### config.mk
export PLATFORM = ihp-sg13g2
export DESIGN_NAME = counter_readback_flat
export DESIGN_NICKNAME = d
export VERILOG_FILES = /design/src/rtl/counter_readback_if.sv /design/src/rtl/counter_readback.sv /design/src/flat_wrapper.sv
export SDC_FILE = /design/constraint.sdc
export NUM_CORES = 1
export LEC_CHECK = 0
export ABC_AREA = 1
export BUFFER_PORTS_ARGS = -buffer_cell sg13g2_buf_4
export CAP_MARGIN = 40
export CORE_MARGIN = 18
export CORE_UTILIZATION = 40
export CTS_BUF_LIST = sg13g2_buf_8
export CTS_CLUSTER_DIAMETER = 30
export CTS_CLUSTER_SIZE = 4
export DETAILED_ROUTE_END_ITERATION = 10
export PLACE_DENSITY = 0.58
export SLEW_MARGIN = 10
export SYNTH_ARGS = -nofsm -noshare
export SYNTH_HDL_FRONTEND = slang
export SYNTH_SLANG_ARGS = --single-unit
### constraint.sdc
create_clock -name CLK -period 1.5 [get_ports CLK]
set_clock_uncertainty 0.2 [all_clocks]
set_input_delay 0.3 -clock CLK [delete_from_list [all_inputs] [get_ports CLK]]
set_output_delay 0.3 -clock CLK [all_outputs]
set_load 0.1 [all_outputs]
### src/rtl/counter_readback_if.sv
// Bus-side signals of one 8254 counter read-back port.
// The master drives strobes and mode; the slave returns bytes and latch status.
interface counter_readback_if;
  logic       COUNTER_SELECTOR;
  logic       CTRL_WRITE;
  logic       LATCH_CMD;
  logic [1:0] RW_MODE;
  logic       RD_N;
  logic [7:0] DATA_OUT;
  logic       DATA_VALID;
  logic       LATCHED;

  modport master (
    output COUNTER_SELECTOR, CTRL_WRITE, LATCH_CMD, RW_MODE, RD_N,
    input  DATA_OUT, DATA_VALID, LATCHED
  );

  modport slave (
    input  COUNTER_SELECTOR, CTRL_WRITE, LATCH_CMD, RW_MODE, RD_N,
    output DATA_OUT, DATA_VALID, LATCHED
  );
endinterface

### src/rtl/counter_readback.sv
// Read-back path of one 8254 counter: returns the count one byte per read strobe,
// honouring RW_MODE byte order and the Counter Latch snapshot.
module counter_readback #(
  parameter int unsigned COUNT_WIDTH = 16,
  parameter int unsigned BYTE_WIDTH  = 8
) (
  input  logic                   CLK,
  input  logic                   RESET,
  counter_readback_if.slave      bus,
  input  logic [COUNT_WIDTH-1:0] CURRENT_COUNT
);

  typedef enum logic [0:0] {StLsb, StMsb} ptr_e;

  ptr_e                   ptr_q;
  logic                   rd_n_q;
  logic [1:0]             rw_mode_q;
  logic [COUNT_WIDTH-1:0] snap_q;
  logic [BYTE_WIDTH-1:0]  shadow_q;

  logic                   ctrl_wr;
  logic                   rd_fall;
  logic [COUNT_WIDTH-1:0] src;
  logic [BYTE_WIDTH-1:0]  rd_byte;
  logic                   rd_release;
  logic                   latched_post;
  logic                   latch_take;

  assign ctrl_wr = bus.CTRL_WRITE & (bus.RW_MODE != 2'b00);
  assign rd_fall = bus.COUNTER_SELECTOR & rd_n_q & ~bus.RD_N;
  assign src     = bus.LATCHED ? snap_q : CURRENT_COUNT;

  always_comb begin
    rd_byte    = src[BYTE_WIDTH-1:0];
    rd_release = 1'b1;
    case (rw_mode_q)
      2'b10:   rd_byte = src[COUNT_WIDTH-1:BYTE_WIDTH];
      2'b11: begin
        if (ptr_q == StMsb) begin
          // Unlatched MSB comes from the shadow so both bytes belong to one count value
          rd_byte = bus.LATCHED ? snap_q[COUNT_WIDTH-1:BYTE_WIDTH] : shadow_q;
        end else begin
          rd_release = 1'b0;
        end
      end
      default: rd_byte = src[BYTE_WIDTH-1:0];
    endcase
    // Latch command is judged against the latch state left by a same-cycle read
    latched_post = bus.LATCHED & ~(rd_fall & rd_release);
    latch_take   = bus.LATCH_CMD & ~latched_post;
  end

  always_ff @(posedge CLK or negedge RESET) begin
    if (!RESET) begin
      ptr_q          <= StLsb;
      rd_n_q         <= 1'b1;
      rw_mode_q      <= 2'b01;
      snap_q         <= '0;
      shadow_q       <= '0;
      bus.DATA_OUT   <= '0;
      bus.DATA_VALID <= 1'b0;
      bus.LATCHED    <= 1'b0;
    end else begin
      rd_n_q         <= bus.RD_N;
      bus.DATA_VALID <= 1'b0;
      if (ctrl_wr) begin
        rw_mode_q   <= bus.RW_MODE;
        ptr_q       <= StLsb;
        bus.LATCHED <= 1'b0;
      end else begin
        if (rd_fall) begin
          bus.DATA_OUT   <= rd_byte;
          bus.DATA_VALID <= 1'b1;
          if (rw_mode_q == 2'b11) begin
            unique case (ptr_q)
              StLsb: begin
                ptr_q <= StMsb;
                if (!bus.LATCHED) shadow_q <= CURRENT_COUNT[COUNT_WIDTH-1:BYTE_WIDTH];
              end
              StMsb: ptr_q <= StLsb;
            endcase
          end
        end
        if (latch_take) snap_q <= CURRENT_COUNT;
        bus.LATCHED <= latched_post | latch_take;
      end
    end
  end

endmodule

### src/flat_wrapper.sv
// flat-port wrapper written by rule: the top's interface ports become plain ports
module counter_readback_flat 
#(
  parameter int unsigned COUNT_WIDTH = 16,
  parameter int unsigned BYTE_WIDTH  = 8
)
  (CLK, RESET, CURRENT_COUNT, bus_COUNTER_SELECTOR, bus_CTRL_WRITE, bus_LATCH_CMD, bus_RW_MODE, bus_RD_N, bus_DATA_OUT, bus_DATA_VALID, bus_LATCHED);
  counter_readback_if bus_i ();
  input  logic CLK;
  input  logic RESET;
  input  logic [COUNT_WIDTH-1:0] CURRENT_COUNT;
  input wire logic [$bits(bus_i.COUNTER_SELECTOR)-1:0] bus_COUNTER_SELECTOR;
  input wire logic [$bits(bus_i.CTRL_WRITE)-1:0] bus_CTRL_WRITE;
  input wire logic [$bits(bus_i.LATCH_CMD)-1:0] bus_LATCH_CMD;
  input wire logic [$bits(bus_i.RW_MODE)-1:0] bus_RW_MODE;
  input wire logic [$bits(bus_i.RD_N)-1:0] bus_RD_N;
  output wire logic [$bits(bus_i.DATA_OUT)-1:0] bus_DATA_OUT;
  output wire logic [$bits(bus_i.DATA_VALID)-1:0] bus_DATA_VALID;
  output wire logic [$bits(bus_i.LATCHED)-1:0] bus_LATCHED;
  assign bus_i.COUNTER_SELECTOR = bus_COUNTER_SELECTOR;
  assign bus_i.CTRL_WRITE = bus_CTRL_WRITE;
  assign bus_i.LATCH_CMD = bus_LATCH_CMD;
  assign bus_i.RW_MODE = bus_RW_MODE;
  assign bus_i.RD_N = bus_RD_N;
  assign bus_DATA_OUT = bus_i.DATA_OUT;
  assign bus_DATA_VALID = bus_i.DATA_VALID;
  assign bus_LATCHED = bus_i.LATCHED;
  counter_readback #(.COUNT_WIDTH(COUNT_WIDTH), .BYTE_WIDTH(BYTE_WIDTH)) u_core (.CLK(CLK), .RESET(RESET), .bus(bus_i), .CURRENT_COUNT(CURRENT_COUNT));
endmodule
## Yosys cells after proc, flatten, opt, wreduce, memory -nomap -nowiden

Index checks and enable logic that the tools add are counted.

- Latch bits: 0
- Memories: 0
- Logic and storage cells: 43
- Bits in writable memories: 0
- Output and inout bits: 10
- Flip-flop bits (word level): 38
- Input port bits: 24
- ROM bits: 0

- $add $sub $neg: 0
- Muxes and demuxes: 13
- Multiply operators: 0
- Shifts and indexed selects: 0
- Eq/ne operators: 2
- Divide/modulo/power cells: 0
- Bitwise logic cells: 13
- Magnitude comparators: 0
- Reductions and logical operators: 7

Operators with widths:

| cell | number |
|---|---|
| 2-to-1 mux 16 bit | 1 |
| 2-to-1 mux 8 bit | 2 |
| case mux 8 bit (2 select lines) | 1 |
| 2-to-1 mux 1 bit | 8 |
| bitwise AND 1 bit | 6 |
| NOT 1 bit | 6 |
| AND reduction 2 bit | 3 |
| nonzero test 2 bit | 3 |
| AND reduction 5 bit | 1 |
| equality test 2 bit, second input constant | 2 |
| case mux 1 bit (2 select lines) | 1 |
| OR 1 bit | 1 |

## Depth between registers and ports, before layout

Gate-level depths: netlist of run 1.

- Word-level depth: 9
- Gate-level depth with buffers: 9
- Depth with buffers taken out: 8

## Least setup slack after synthesis of run 1

No wires, ideal clock.

- Path kind: register to register
- Start point: register, netlist name u_core.bus.LATCHED
- End point: register, netlist name u_core.bus.DATA_OUT[0]
- Path slack: 75 ps
- Period minus slack after synthesis: 1425 ps
- Path buffers: 2
- Data required time: 1182 ps
- Data arrival time: 1107 ps
- Cell stages (with the launch flop): 10
- Library setup time: 118 ps
- Cells stage by stage: dfrbpq_1 buf_8 buf_1 nor2b_1 nor2b_1 nor2_1 nor2_1 nand2_1 nor2b_1 nor2b_1

- Word-level cells in the longest chain between the ends: 3
- Elaborated cells on any way between the ends: 4
- Those cells by class: mux (4)

Ends and longest elaborated chain:

| item | RTL line | RTL |
|---|---|---|
| 2-to-1 mux 16 bit / 2-to-1 mux 8 bit (equally long branches) | counter_readback.sv:31, counter_readback.sv:41 |  |
| 2-to-1 mux 8 bit | counter_readback.sv:39 | `if (ptr_q == StMsb) begin` |
| case mux 8 bit (2 select lines) (*) | counter_readback.sv:36 | `case (rw_mode_q)` |

Mark *: on every way between the ends. The rest lies on a longest branch, timed or not.
A chain may end at the register's enable or synchronous reset.

## Worst setup path after layout of run 1

- Start point: register u_core.rw_mode_q[1]
- End point: register u_core.snap_q[11]

- Word-level cells in the longest chain between the ends: 8

Ends and longest elaborated chain:

| item | RTL line | RTL |
|---|---|---|
| start, declared | counter_readback.sv:17 | `logic [1:0] rw_mode_q;` |
| start signal, assigned | counter_readback.sv:67 | `rw_mode_q <= bus.RW_MODE;` |
| equality test 2 bit | counter_readback.sv:36 |  |
| 2-to-1 mux 1 bit | counter_readback.sv:36 |  |
| bitwise AND 1 bit | counter_readback.sv:49 | `latched_post = bus.LATCHED & ~(rd_fall & rd_release);` |
| NOT 1 bit | counter_readback.sv:49 |  |
| bitwise AND 1 bit | counter_readback.sv:49 |  |
| NOT 1 bit | counter_readback.sv:50 | `latch_take = bus.LATCH_CMD & ~latched_post;` |
| bitwise AND 1 bit | counter_readback.sv:50 |  |
| AND reduction 2 bit (no source line) | - |  |
| end signal, assigned | counter_readback.sv:58 | `snap_q <= '0;` |
| end signal, assigned | counter_readback.sv:84 | `if (latch_take) snap_q <= CURRENT_COUNT;` |
| end, declared | counter_readback.sv:18 | `logic [COUNT_WIDTH-1:0] snap_q;` |

Every way passes these cells.

==> results.toml, run 1 <==
[cts]
clock_tree.root_cell = "buf_8"
cts_tree = "done"
clkLatencyLatePin_ns = 0.17
cts_made_buffers = 9
htree_levels = 3
post_cts_resized = 0
cts_sinks = 38
cts_setup_buffers = 0
path_clk_slew_ns = 0.03
postCtsHoldBufs = 0
cts_buffer_depth = 2

[synthesis]
synthMuxAreaShare_pct = 0.486
yosys-top-cells-count = "nand2_1 (90), dfrbpq_1 (38), inv_1 (25)"
synthSimpleGateAreaFrac_pct = 33.2
synth-compound-area-share_pct = 7.63
yosysTopAreaCellShare_pct = 49.9
synth_seq_cells = 38
syn-instance-count = 264
ys_types = 21
synth-xor-area-share_pct = 0
synth_nets = 288
ys.flop_type = "dfrbpq_1"
synth_comb_area_leader = "simple AND/OR/NAND/NOR gates"
syn_area_mm2 = 0.00373
yosysMostFrequentCell = "nand2_1"
ys_warn_count = 1
yosysSeqAreaShare_pct = 49.9
synthTopCellsByArea = "dfrbpq_1 (50%), nand2_1 (18%), nand3_1 (4.9%), o21ai_1 (4.9%), nor2_1 (3.9%)"
synth_top_area_cell = "dfrbpq_1"
postSynthAreaPerCell_um2 = 14.1

[placed_design]
postPlaceCellArea_mm2 = 0.00427
hpwl_um = 5610
io_buffers = 33
place_congestion = 0.474

[route]
wl_metal4_um = 236
num_vias = 1813
dr.pass1.iters = 4
wl_per_cell_um = 22.0
ant_nets = 0
drc_errors = 0
viasPerCell = 5.56
drt_iter0_drc = 85
wirelength_um = 7170
wl_metal3_um = 3230
wl_metal2_um = 3700

[sta]
fmax_mhz = 769
finalSetupViolCount = 0
maxSlewViolCount = 0
tightest_slew_ns = 0.225
hold_viol_final = 0
hold_slack_ns = 0.0561
setup_tns_ns = 0
fin_crit_sh_pct = 86.7
rsz0062_at_grt = "no"
drv_fanout = 0
slew_headroom_pct = 91.0
fin_crit_ns = 1.30

[cells_and_area]
drive_above_1_share_pct = 16.3
stdcell_area_mm2 = 0.00451
area.growth.synth_to_final_pct = 20.8
fin_nets = 350
antenna_cells = 0
nFillCells = 556

[floorplanning]
die_x_um = 133
design.die.area_mm2 = 0.0176
io_pins = 34
num_rows = 25
core-area_mm2 = 0.00907
die_y_um = 133
start_util_pct = 41.1
n_tap_cell = 0

[global_routing]
grt_pass1_vias = 1899
antenna_found_initial = 0
grt.total_usage_pct = 6.12
grt.overflow.total = 0
grt_max_degree = 9
grt_pass1_wl_um = 11600

[power]
cellLeakagePower_nw = 309
power_density_mw_per_mm2 = 662
peakVddDrop_mv = 4.33
totalPowerFinal_mw = 2.98

[critical_path]
worstPathRequired_ns = 1.36
critPathBufInv = 2
critPathSlowestCell = "dfrbpq_1"
worstSetupPathType = "reg2reg"
cpMostUsedCell = "nand2_1"
critical_path.cell_chain = "inv_1 > nor3_1 > o21ai_1 > nand2_2 > buf_1 > nand2_1 > nand2_1"
slowest_delay_ns = 0.19
start_kind = "flip-flop"
crit_fanout = 7
arrival_ns = 1.16
end_kind = "flip-flop"
crit_family = "simple AND/OR/NAND/NOR gates"

[run_status]
status = "complete, no violations"

[hold_path]
hold_path_class = "in2reg"

[job]
maxCapViolations = 0
-- worst register-to-register path, delay by kind of cell, from the launching register on --
| kind | cells | stage delay [ns] |
|---|---|---|
| AO/OA/AOI/OAI | 1 | 0.19 |
| buffers and inverters | 2 | 0.23 |
| flip-flops | 1 | 0.19 |
| AND/OR/NAND/NOR | 4 | 0.37 |
-- registers in the layout, indices dropped and copies added, names as in the netlist --
| signal | cells |
|---|---|
| u_core.bus.DATA_VALID | 1 |
| u_core.ptr_q | 1 |
| u_core.shadow_q | 8 |
| u_core.snap_q | 16 |
| u_core.bus.DATA_OUT | 8 |
| u_core.rw_mode_q | 2 |
| u_core.rd_n_q | 1 |
| u_core.bus.LATCHED | 1 |
-- logic make-up after synthesis --
logic type,after synthesis
flip-flops,38
AO/OA/AOI/OAI,31
buffers and inverters,37
AND/OR/NAND/NOR,157
multiplexers,1
-- metrics by stage --
stage / setup slack, ns / utilization [%] / cells
after floorplan: 0.0753 / - / 264
after global placement: 0.0789 / 47.1 / 314
after detailed placement: 0.0573 / 47.1 / 314
after CTS: 0.128 / 49.5 / 325
after global routing: 0.0738 / 49.7 / 326
final: 0.200 / 49.7 / 326
-- worst paths after layout --
path / endpoint / from / slack, ns / cells after the start
max: u_core.snap_q[11]$_DFFE_PN0P_ / u_core.rw_mode_q[1]$_DFFE_PN0P_ / 0.20 / 7
min: u_core.rd_n_q$_DFF_PN1_ / bus_RD_N / 0.06 / 2
max reg2reg: u_core.snap_q[11]$_DFFE_PN0P_ / u_core.rw_mode_q[1]$_DFFE_PN0P_ / 0.20 / 7
min reg2reg: u_core.snap_q[8]$_DFFE_PN0P_ / u_core.snap_q[8]$_DFFE_PN0P_ / 0.08 / 2
max in group asynchronous: u_core.bus.DATA_OUT[0]$_DFFE_PN0P_ / RESET / 0.67 / 2
min in group asynchronous: u_core.shadow_q[6]$_DFFE_PN0P_ / RESET / 0.14 / 1
-- placed cells by master, fill, tap and decap left out, drive strengths merged, types with 3 or more instances in the layout --
master,synthesis,routed
o21ai,20,20
nor2,23,23
a21oi,10,10
nor2b,13,13
inv,26,28
nand2,91,91
nand3,20,20
dfrbpq,38,38
nor3,6,6
buf,11,71
nand2b,3,3
-- metal layers --
layer / share of wire [%] / global-route usage [%] / up-vias
Metal5: 0 / 0 / -
Metal2: 52 / 15.2 / 801
Metal3: 45 / 9.85 / 31
Metal1: - / - / 981
Metal4: 3.3 / 0.0809 / 0
-- power breakdown --
part	internal, mW	switching, mW
Clock	0.444	0.279
Sequential	1.60	0.0630
Combinational	0.210	0.386
-- area by class of cell --
type / count / area (um^2) / share of cell area [%]
clock buffers: 9 / 212 / 4.71
repair buffers: 62 / 733 / 16.3
flip-flops and latches: 38 / 1860 / 41.3
multi-input cells: 189 / 1540 / 34.2
clock inverters: 2 / 10.9 / 0.242
inverters: 26 / 147 / 3.26
Note: power is estimated with default switching activity, not from simulation.
==> run 2: changes to the inputs <==
--- a/config.mk
+++ b/config.mk
@@ -5,7 +5,6 @@
 export SDC_FILE = /design/constraint.sdc
 export NUM_CORES = 1
 export LEC_CHECK = 0
-export ABC_AREA = 1
 export BUFFER_PORTS_ARGS = -buffer_cell sg13g2_buf_4
 export CAP_MARGIN = 40
 export CORE_MARGIN = 18
@@ -14,7 +13,7 @@
 export CTS_CLUSTER_DIAMETER = 30
 export CTS_CLUSTER_SIZE = 4
 export DETAILED_ROUTE_END_ITERATION = 10
-export PLACE_DENSITY = 0.58
+export PLACE_DENSITY = 0.59
 export SLEW_MARGIN = 10
 export SYNTH_ARGS = -nofsm -noshare
 export SYNTH_HDL_FRONTEND = slang
==> run 2 against run 1 <==
Compared with the run above: critical path depth shrank 1; area after synthesis shrank 13%; sequential power up 7%; register-to-register slack worse by 0.05 ns; worst hold slack got worse by 0.00087 ns; highest routed layer unchanged.
==> results.toml, run 2 <==
[floorplanning]
die_x_um = 126
core-area_mm2 = 0.00780
start_util_pct = 41.6
design.die.area_mm2 = 0.0159
io_pins = 34
num_rows = 23
die_y_um = 126
n_tap_cell = 0

[cts]
cts_made_buffers = 9
path_clk_slew_ns = 0.03
clkLatencyLatePin_ns = 0.17
post_cts_resized = 0
htree_levels = 3
cts_sinks = 38
cts_setup_buffers = 0
clock_tree.root_cell = "buf_8"
postCtsHoldBufs = 0
cts_tree = "done"
cts_buffer_depth = 2

[synthesis]
synth-xor-area-share_pct = 0.447
ys_warn_count = 1
synth_top_area_cell = "dfrbpq_1"
synthSimpleGateAreaFrac_pct = 6.20
ys_types = 20
synth_nets = 172
synth_seq_cells = 38
syn_area_mm2 = 0.00325
synth-compound-area-share_pct = 11.9
syn-instance-count = 148
synthMuxAreaShare_pct = 21.2
synthTopCellsByArea = "dfrbpq_1 (57%), mux2_1 (21%), a22oi_1 (4.3%), a21o_1 (3.1%), o21ai_1 (2.5%)"
synth_comb_area_leader = "multiplexers"
yosysTopAreaCellShare_pct = 57.3
yosys-top-cells-count = "dfrbpq_1 (38), mux2_1 (38), a22oi_1 (13), o21ai_1 (9), a21o_1 (8)"
postSynthAreaPerCell_um2 = 22.0
ys.flop_type = "dfrbpq_1"
yosysSeqAreaShare_pct = 57.3

[critical_path]
worstPathRequired_ns = 1.35
worstSetupPathType = "reg2reg"
reg2regPathDepth = 6
arrival_ns = 1.20
start_kind = "flip-flop"
crit_fanout = 8
end_kind = "flip-flop"

[cells_and_area]
multi_input_comb_area_mm2 = 0.00130
drive_above_1_share_pct = 26.1
nFillCells = 439
fin_nets = 226
seqCellArea_mm2 = 0.00186
area.growth.synth_to_final_pct = 25.5
largest_reg_flops = 16
top_regs = "u_core.snap_q (16), u_core.bus.DATA_OUT (8), u_core.shadow_q (8)"
largest-register = "u_core.snap_q"
mostFrequentLayoutCells = "mux2_1 (38), dfrbpq_1 (37), buf_4 (34)"
stdcell_area_mm2 = 0.00408
antenna_cells = 0
layout_commonest_cell = "mux2_1"

[route]
wl_per_cell_um = 29.6
num_vias = 1241
drc_errors = 0
drt_iter0_drc = 54
ant_nets = 0
viasPerCell = 6.00
wirelength_um = 6130
dr.pass1.iters = 4

[placed_design]
io_buffers = 33
hpwl_um = 4690
postPlaceCellArea_mm2 = 0.00383
place_congestion = 0.489

[sta]
finalSetupViolCount = 0
rsz0062_at_grt = "no"
hold_viol_final = 0
tightest_slew_ns = 0.233
maxSlewViolCount = 0
fmax_mhz = 738
fin_crit_sh_pct = 90.3
drv_fanout = 0
slew_headroom_pct = 90.7
setup_tns_ns = 0
fin_crit_ns = 1.36

[global_routing]
grt.overflow.total = 0
grt_pass1_vias = 1430
grt_pass1_wl_um = 9520
antenna_found_initial = 0
grt_max_degree = 9
grt.total_usage_pct = 5.77

[power]
power_density_mw_per_mm2 = 785
cellLeakagePower_nw = 260
peakVddDrop_mv = 4.04

[hold_path]
worstHoldPathCells = 2
hold_path_class = "in2reg"

[run_status]
status = "complete, no violations"

[job]
maxCapViolations = 0
-- run 2: changes by cell type after synthesis, moves of 11 or more --
cell / change
a22oi_1: +13
mux2_1: +37
nand2_1: -86
nor2_1: -18
o21ai_1: -11
inv_1: -18
nand3_1: -19
-- run 2: metal layers --
metal   vias up  GRT usage, %  part of all wire, %  wire length, um
Metal5        -             0                    0                0
Metal4        0             0                  2.1              127
Metal3       14          9.08                   44             2680
Metal2      546          14.7                   54             3320
Metal1      681             -                    -                -
-- run 2: path summary, 6_finish.rpt --
kind	start	end	slack, ns
max	u_core.rw_mode_q[1]$_DFFE_PN0P_	u_core.snap_q[12]$_DFFE_PN0P_	0.14
min	bus_RD_N	u_core.rd_n_q$_DFF_PN1_	0.06
max reg2reg	u_core.rw_mode_q[1]$_DFFE_PN0P_	u_core.snap_q[12]$_DFFE_PN0P_	0.14
min reg2reg	u_core.bus.DATA_OUT[5]$_DFFE_PN0P_	u_core.bus.DATA_OUT[5]$_DFFE_PN0P_	0.11
max in group asynchronous	RESET	u_core.shadow_q[5]$_DFFE_PN0P_	0.62
min in group asynchronous	RESET	u_core.snap_q[6]$_DFFE_PN0P_	0.13
-- run 2: area by class of cell --
cell class                      count  share of cell area (%)
Clock buffer                        9                    5.21
Sequential cell                    38                    45.7
Multi-Input combinational cell     97                    31.8
Clock inverter                      7                   0.935
Timing Repair Buffer               49                    15.4
Inverter                            7                   0.979
-- run 2: through the flow --
stage	utilization [%]	hold WS (ns)	worst slack, ns	total power [mW]	cells
final	52.2	0.0552	0.145	3.20	207
after global routing	52.2	0.0395	0.0564	3.33	207
after CTS	52.2	0.0461	0.132	3.23	207
after detailed placement	49.0	0.105	0.0583	2.48	191
after global placement	49.0	0.0995	0.0651	2.46	191
after floorplan	-	0.0969	0.0273	2.26	148
-- run 2: report_power, final --
| group | internal [mW] | switching (mW) |
|---|---|---|
| logic | 0.295 | 0.401 |
| registers | 1.68 | 0.0873 |
| clock network | 0.454 | 0.285 |
| total | 2.43 | 0.773 |
-- run 2: worst max-delay path: stages (launching register included) --
cell	delay (ns)
dfrbpq_1	0.23
nor2b_1	0.17
nand2b_1	0.08
a21o_1	0.13
nand3_1	0.06
buf_2	0.17
mux2_1	0.20
-- run 2: cells by family (layout without fill, tap and decap cells) --
| kind of cell | Yosys count | after routing |
|---|---|---|
| compound gates | 37 | 37 |
| xor+xnor | 1 | 1 |
| buf+inv | 13 | 72 |
| flops | 38 | 38 |
| mux | 38 | 38 |
| simple gates | 21 | 21 |
==> run 3: changes to the inputs <==
--- a/config.mk
+++ b/config.mk
@@ -13,7 +13,7 @@
 export CTS_CLUSTER_DIAMETER = 30
 export CTS_CLUSTER_SIZE = 4
 export DETAILED_ROUTE_END_ITERATION = 10
-export PLACE_DENSITY = 0.59
+export PLACE_DENSITY = 0.63
 export SLEW_MARGIN = 10
 export SYNTH_ARGS = -nofsm -noshare
 export SYNTH_HDL_FRONTEND = slang
==> run 3 against run 2 <==
Compared with the run above: clock power is essentially flat; maximum frequency grew 0.89%; cell area is essentially flat; largest power group unchanged; critical endpoint is now u_core.snap_q[13]$_DFFE_PN0P_; global-route usage is essentially flat; wire length shrank 2.4%; first-iteration DRC count grew 19%; combinational power is essentially flat; total power shrank 0.23%; worst setup slack gained 0.012 ns; critical path depth is the same.
==> results.toml, run 3 (same netlist as run 2, synthesis figures left out) <==
[run_status]
status = "complete, no violations"

[critical_path]
crit_fanout = 8
r2r_start = "u_core.rw_mode_q[1]$_DFFE_PN0P_"
worstSetupPathType = "reg2reg"
slowest_delay_ns = 0.23
arrival_ns = 1.19
critPathSlowestCell = "dfrbpq_1"
reg2reg_to = "u_core.snap_q[13]$_DFFE_PN0P_"
critical_path.cell_chain = "nor2b_1 > nand2b_1 > a21o_1 > nand3_1 > buf_2 > mux2_1"
end_kind = "flip-flop"
worstPathRequired_ns = 1.35
start_kind = "flip-flop"
rrSetupSlack_ns = 0.16
reg2regPathDepth = 6

[power]
peakVddDrop_mv = 3.08
power_density_mw_per_mm2 = 783
cellLeakagePower_nw = 263
totalPowerFinal_mw = 3.19

[sta]
drv_fanout = 0
fin_crit_ns = 1.34
setup_ws_ns = 0.157
fmax_mhz = 745
tightest_slew_ns = 0.208
setup_tns_ns = 0
hold_viol_final = 0
finalSetupViolCount = 0
fin_crit_sh_pct = 89.5
slew_headroom_pct = 91.7
maxSlewViolCount = 0
rsz0062_at_grt = "no"
hold_slack_ns = 0.0549

[cells_and_area]
nFillCells = 424
multi_input_comb_area_mm2 = 0.00130
largest_reg_flops = 16
area.growth.synth_to_final_pct = 25.6
mostFrequentLayoutCells = "mux2_1 (38), dfrbpq_1 (37), buf_4 (33)"
antenna_cells = 0
drive_above_1_share_pct = 24.4
layout_commonest_cell = "mux2_1"
largest-register = "u_core.snap_q"
seqCellArea_mm2 = 0.00186
stdcell_area_mm2 = 0.00408
top_regs = "u_core.snap_q (16), u_core.bus.DATA_OUT (8), u_core.shadow_q (8)"
fin_nets = 228

[route]
wl_metal2_um = 3040
ant_nets = 0
wl_metal3_um = 2890
dr.pass1.iters = 4
num_vias = 1322
wl_per_cell_um = 28.6
drc_errors = 0
viasPerCell = 6.33
drt_iter0_drc = 64
wl_metal4_um = 55
wirelength_um = 5980

[cts]
post_cts_resized = 0
postCtsHoldBufs = 0
cts_setup_buffers = 0
cts_buffer_depth = 2
path_clk_slew_ns = 0.03
cts_made_buffers = 9
clock_tree.root_cell = "buf_8"
cts_tree = "done"
cts_sinks = 38
htree_levels = 3
clkLatencyLatePin_ns = 0.17

[global_routing]
grt_max_degree = 9
grt.overflow.total = 0
grt.total_usage_pct = 5.76
grt_pass1_wl_um = 9680
antenna_found_initial = 0
grt_pass1_vias = 1457

[floorplanning]
die_x_um = 126
die_y_um = 126
io_pins = 34
n_tap_cell = 0
design.die.area_mm2 = 0.0159
num_rows = 23
start_util_pct = 41.6
core-area_mm2 = 0.00780

[hold_path]
worstHoldPathCells = 2
hold-path-endpoint = "u_core.rd_n_q$_DFF_PN1_"
hold_path_class = "in2reg"
min_from = "bus_RD_N"

[placed_design]
place_congestion = 0.481
hpwl_um = 4590
io_buffers = 33
pre_cts_slack_ns = 0.0700
postPlaceCellArea_mm2 = 0.00383

[job]
maxCapViolations = 0
## run 3: cell type report
cell class | count | area share (%)
Clock inverter | 7 | 0.934
Clock buffer | 9 | 5.20
Timing Repair Buffer | 51 | 15.4
Inverter | 7 | 0.978
Sequential cell | 38 | 45.7
Multi-Input combinational cell | 97 | 31.8
## run 3: per-layer routing
layer | part of all wire, % | track usage, %
Metal4 | 0.92 | 0
Metal3 | 48 | 9.30
Metal5 | 0 | 0
Metal2 | 51 | 14.4
## run 3: power breakdown
group	internal, mW	total [mW]	switching, mW
sequential	1.68	1.76	0.0845
combinational	0.292	0.695	0.403
clock	0.454	0.737	0.282
total	2.42	3.19	0.770
## run 3: worst max-delay path, delay by kind of cell, from the launching register on
| kind | cells | cell delay, ns |
|---|---|---|
| compound gates | 1 | 0.13 |
| buf+inv | 1 | 0.16 |
| flops | 1 | 0.23 |
| mux | 1 | 0.19 |
| simple gates | 3 | 0.32 |
## run 3: metrics by stage
step	utilization, %	std cells
3_5_place_dp	49.1	193
6_report	52.3	209
4_1_cts	52.3	209
5_1_grt	52.3	209
3_3_place_gp	49.1	193
2_1_floorplan	-	148
## run 3: worst max path at each step
stage	from	depth (start not counted)	endpoint
after global placement	bus_COUNTER_SELECTOR	7	u_core.snap_q[8]$_DFFE_PN0P_
after global routing	u_core.rw_mode_q[1]$_DFFE_PN0P_	6	u_core.snap_q[12]$_DFFE_PN0P_
final	u_core.rw_mode_q[1]$_DFFE_PN0P_	6	u_core.snap_q[13]$_DFFE_PN0P_
after floorplan	bus_RW_MODE[0]	4	u_core.shadow_q[0]$_DFFE_PN0P_
after detailed placement	bus_COUNTER_SELECTOR	7	u_core.snap_q[2]$_DFFE_PN0P_
after CTS	u_core.rw_mode_q[1]$_DFFE_PN0P_	6	u_core.snap_q[13]$_DFFE_PN0P_
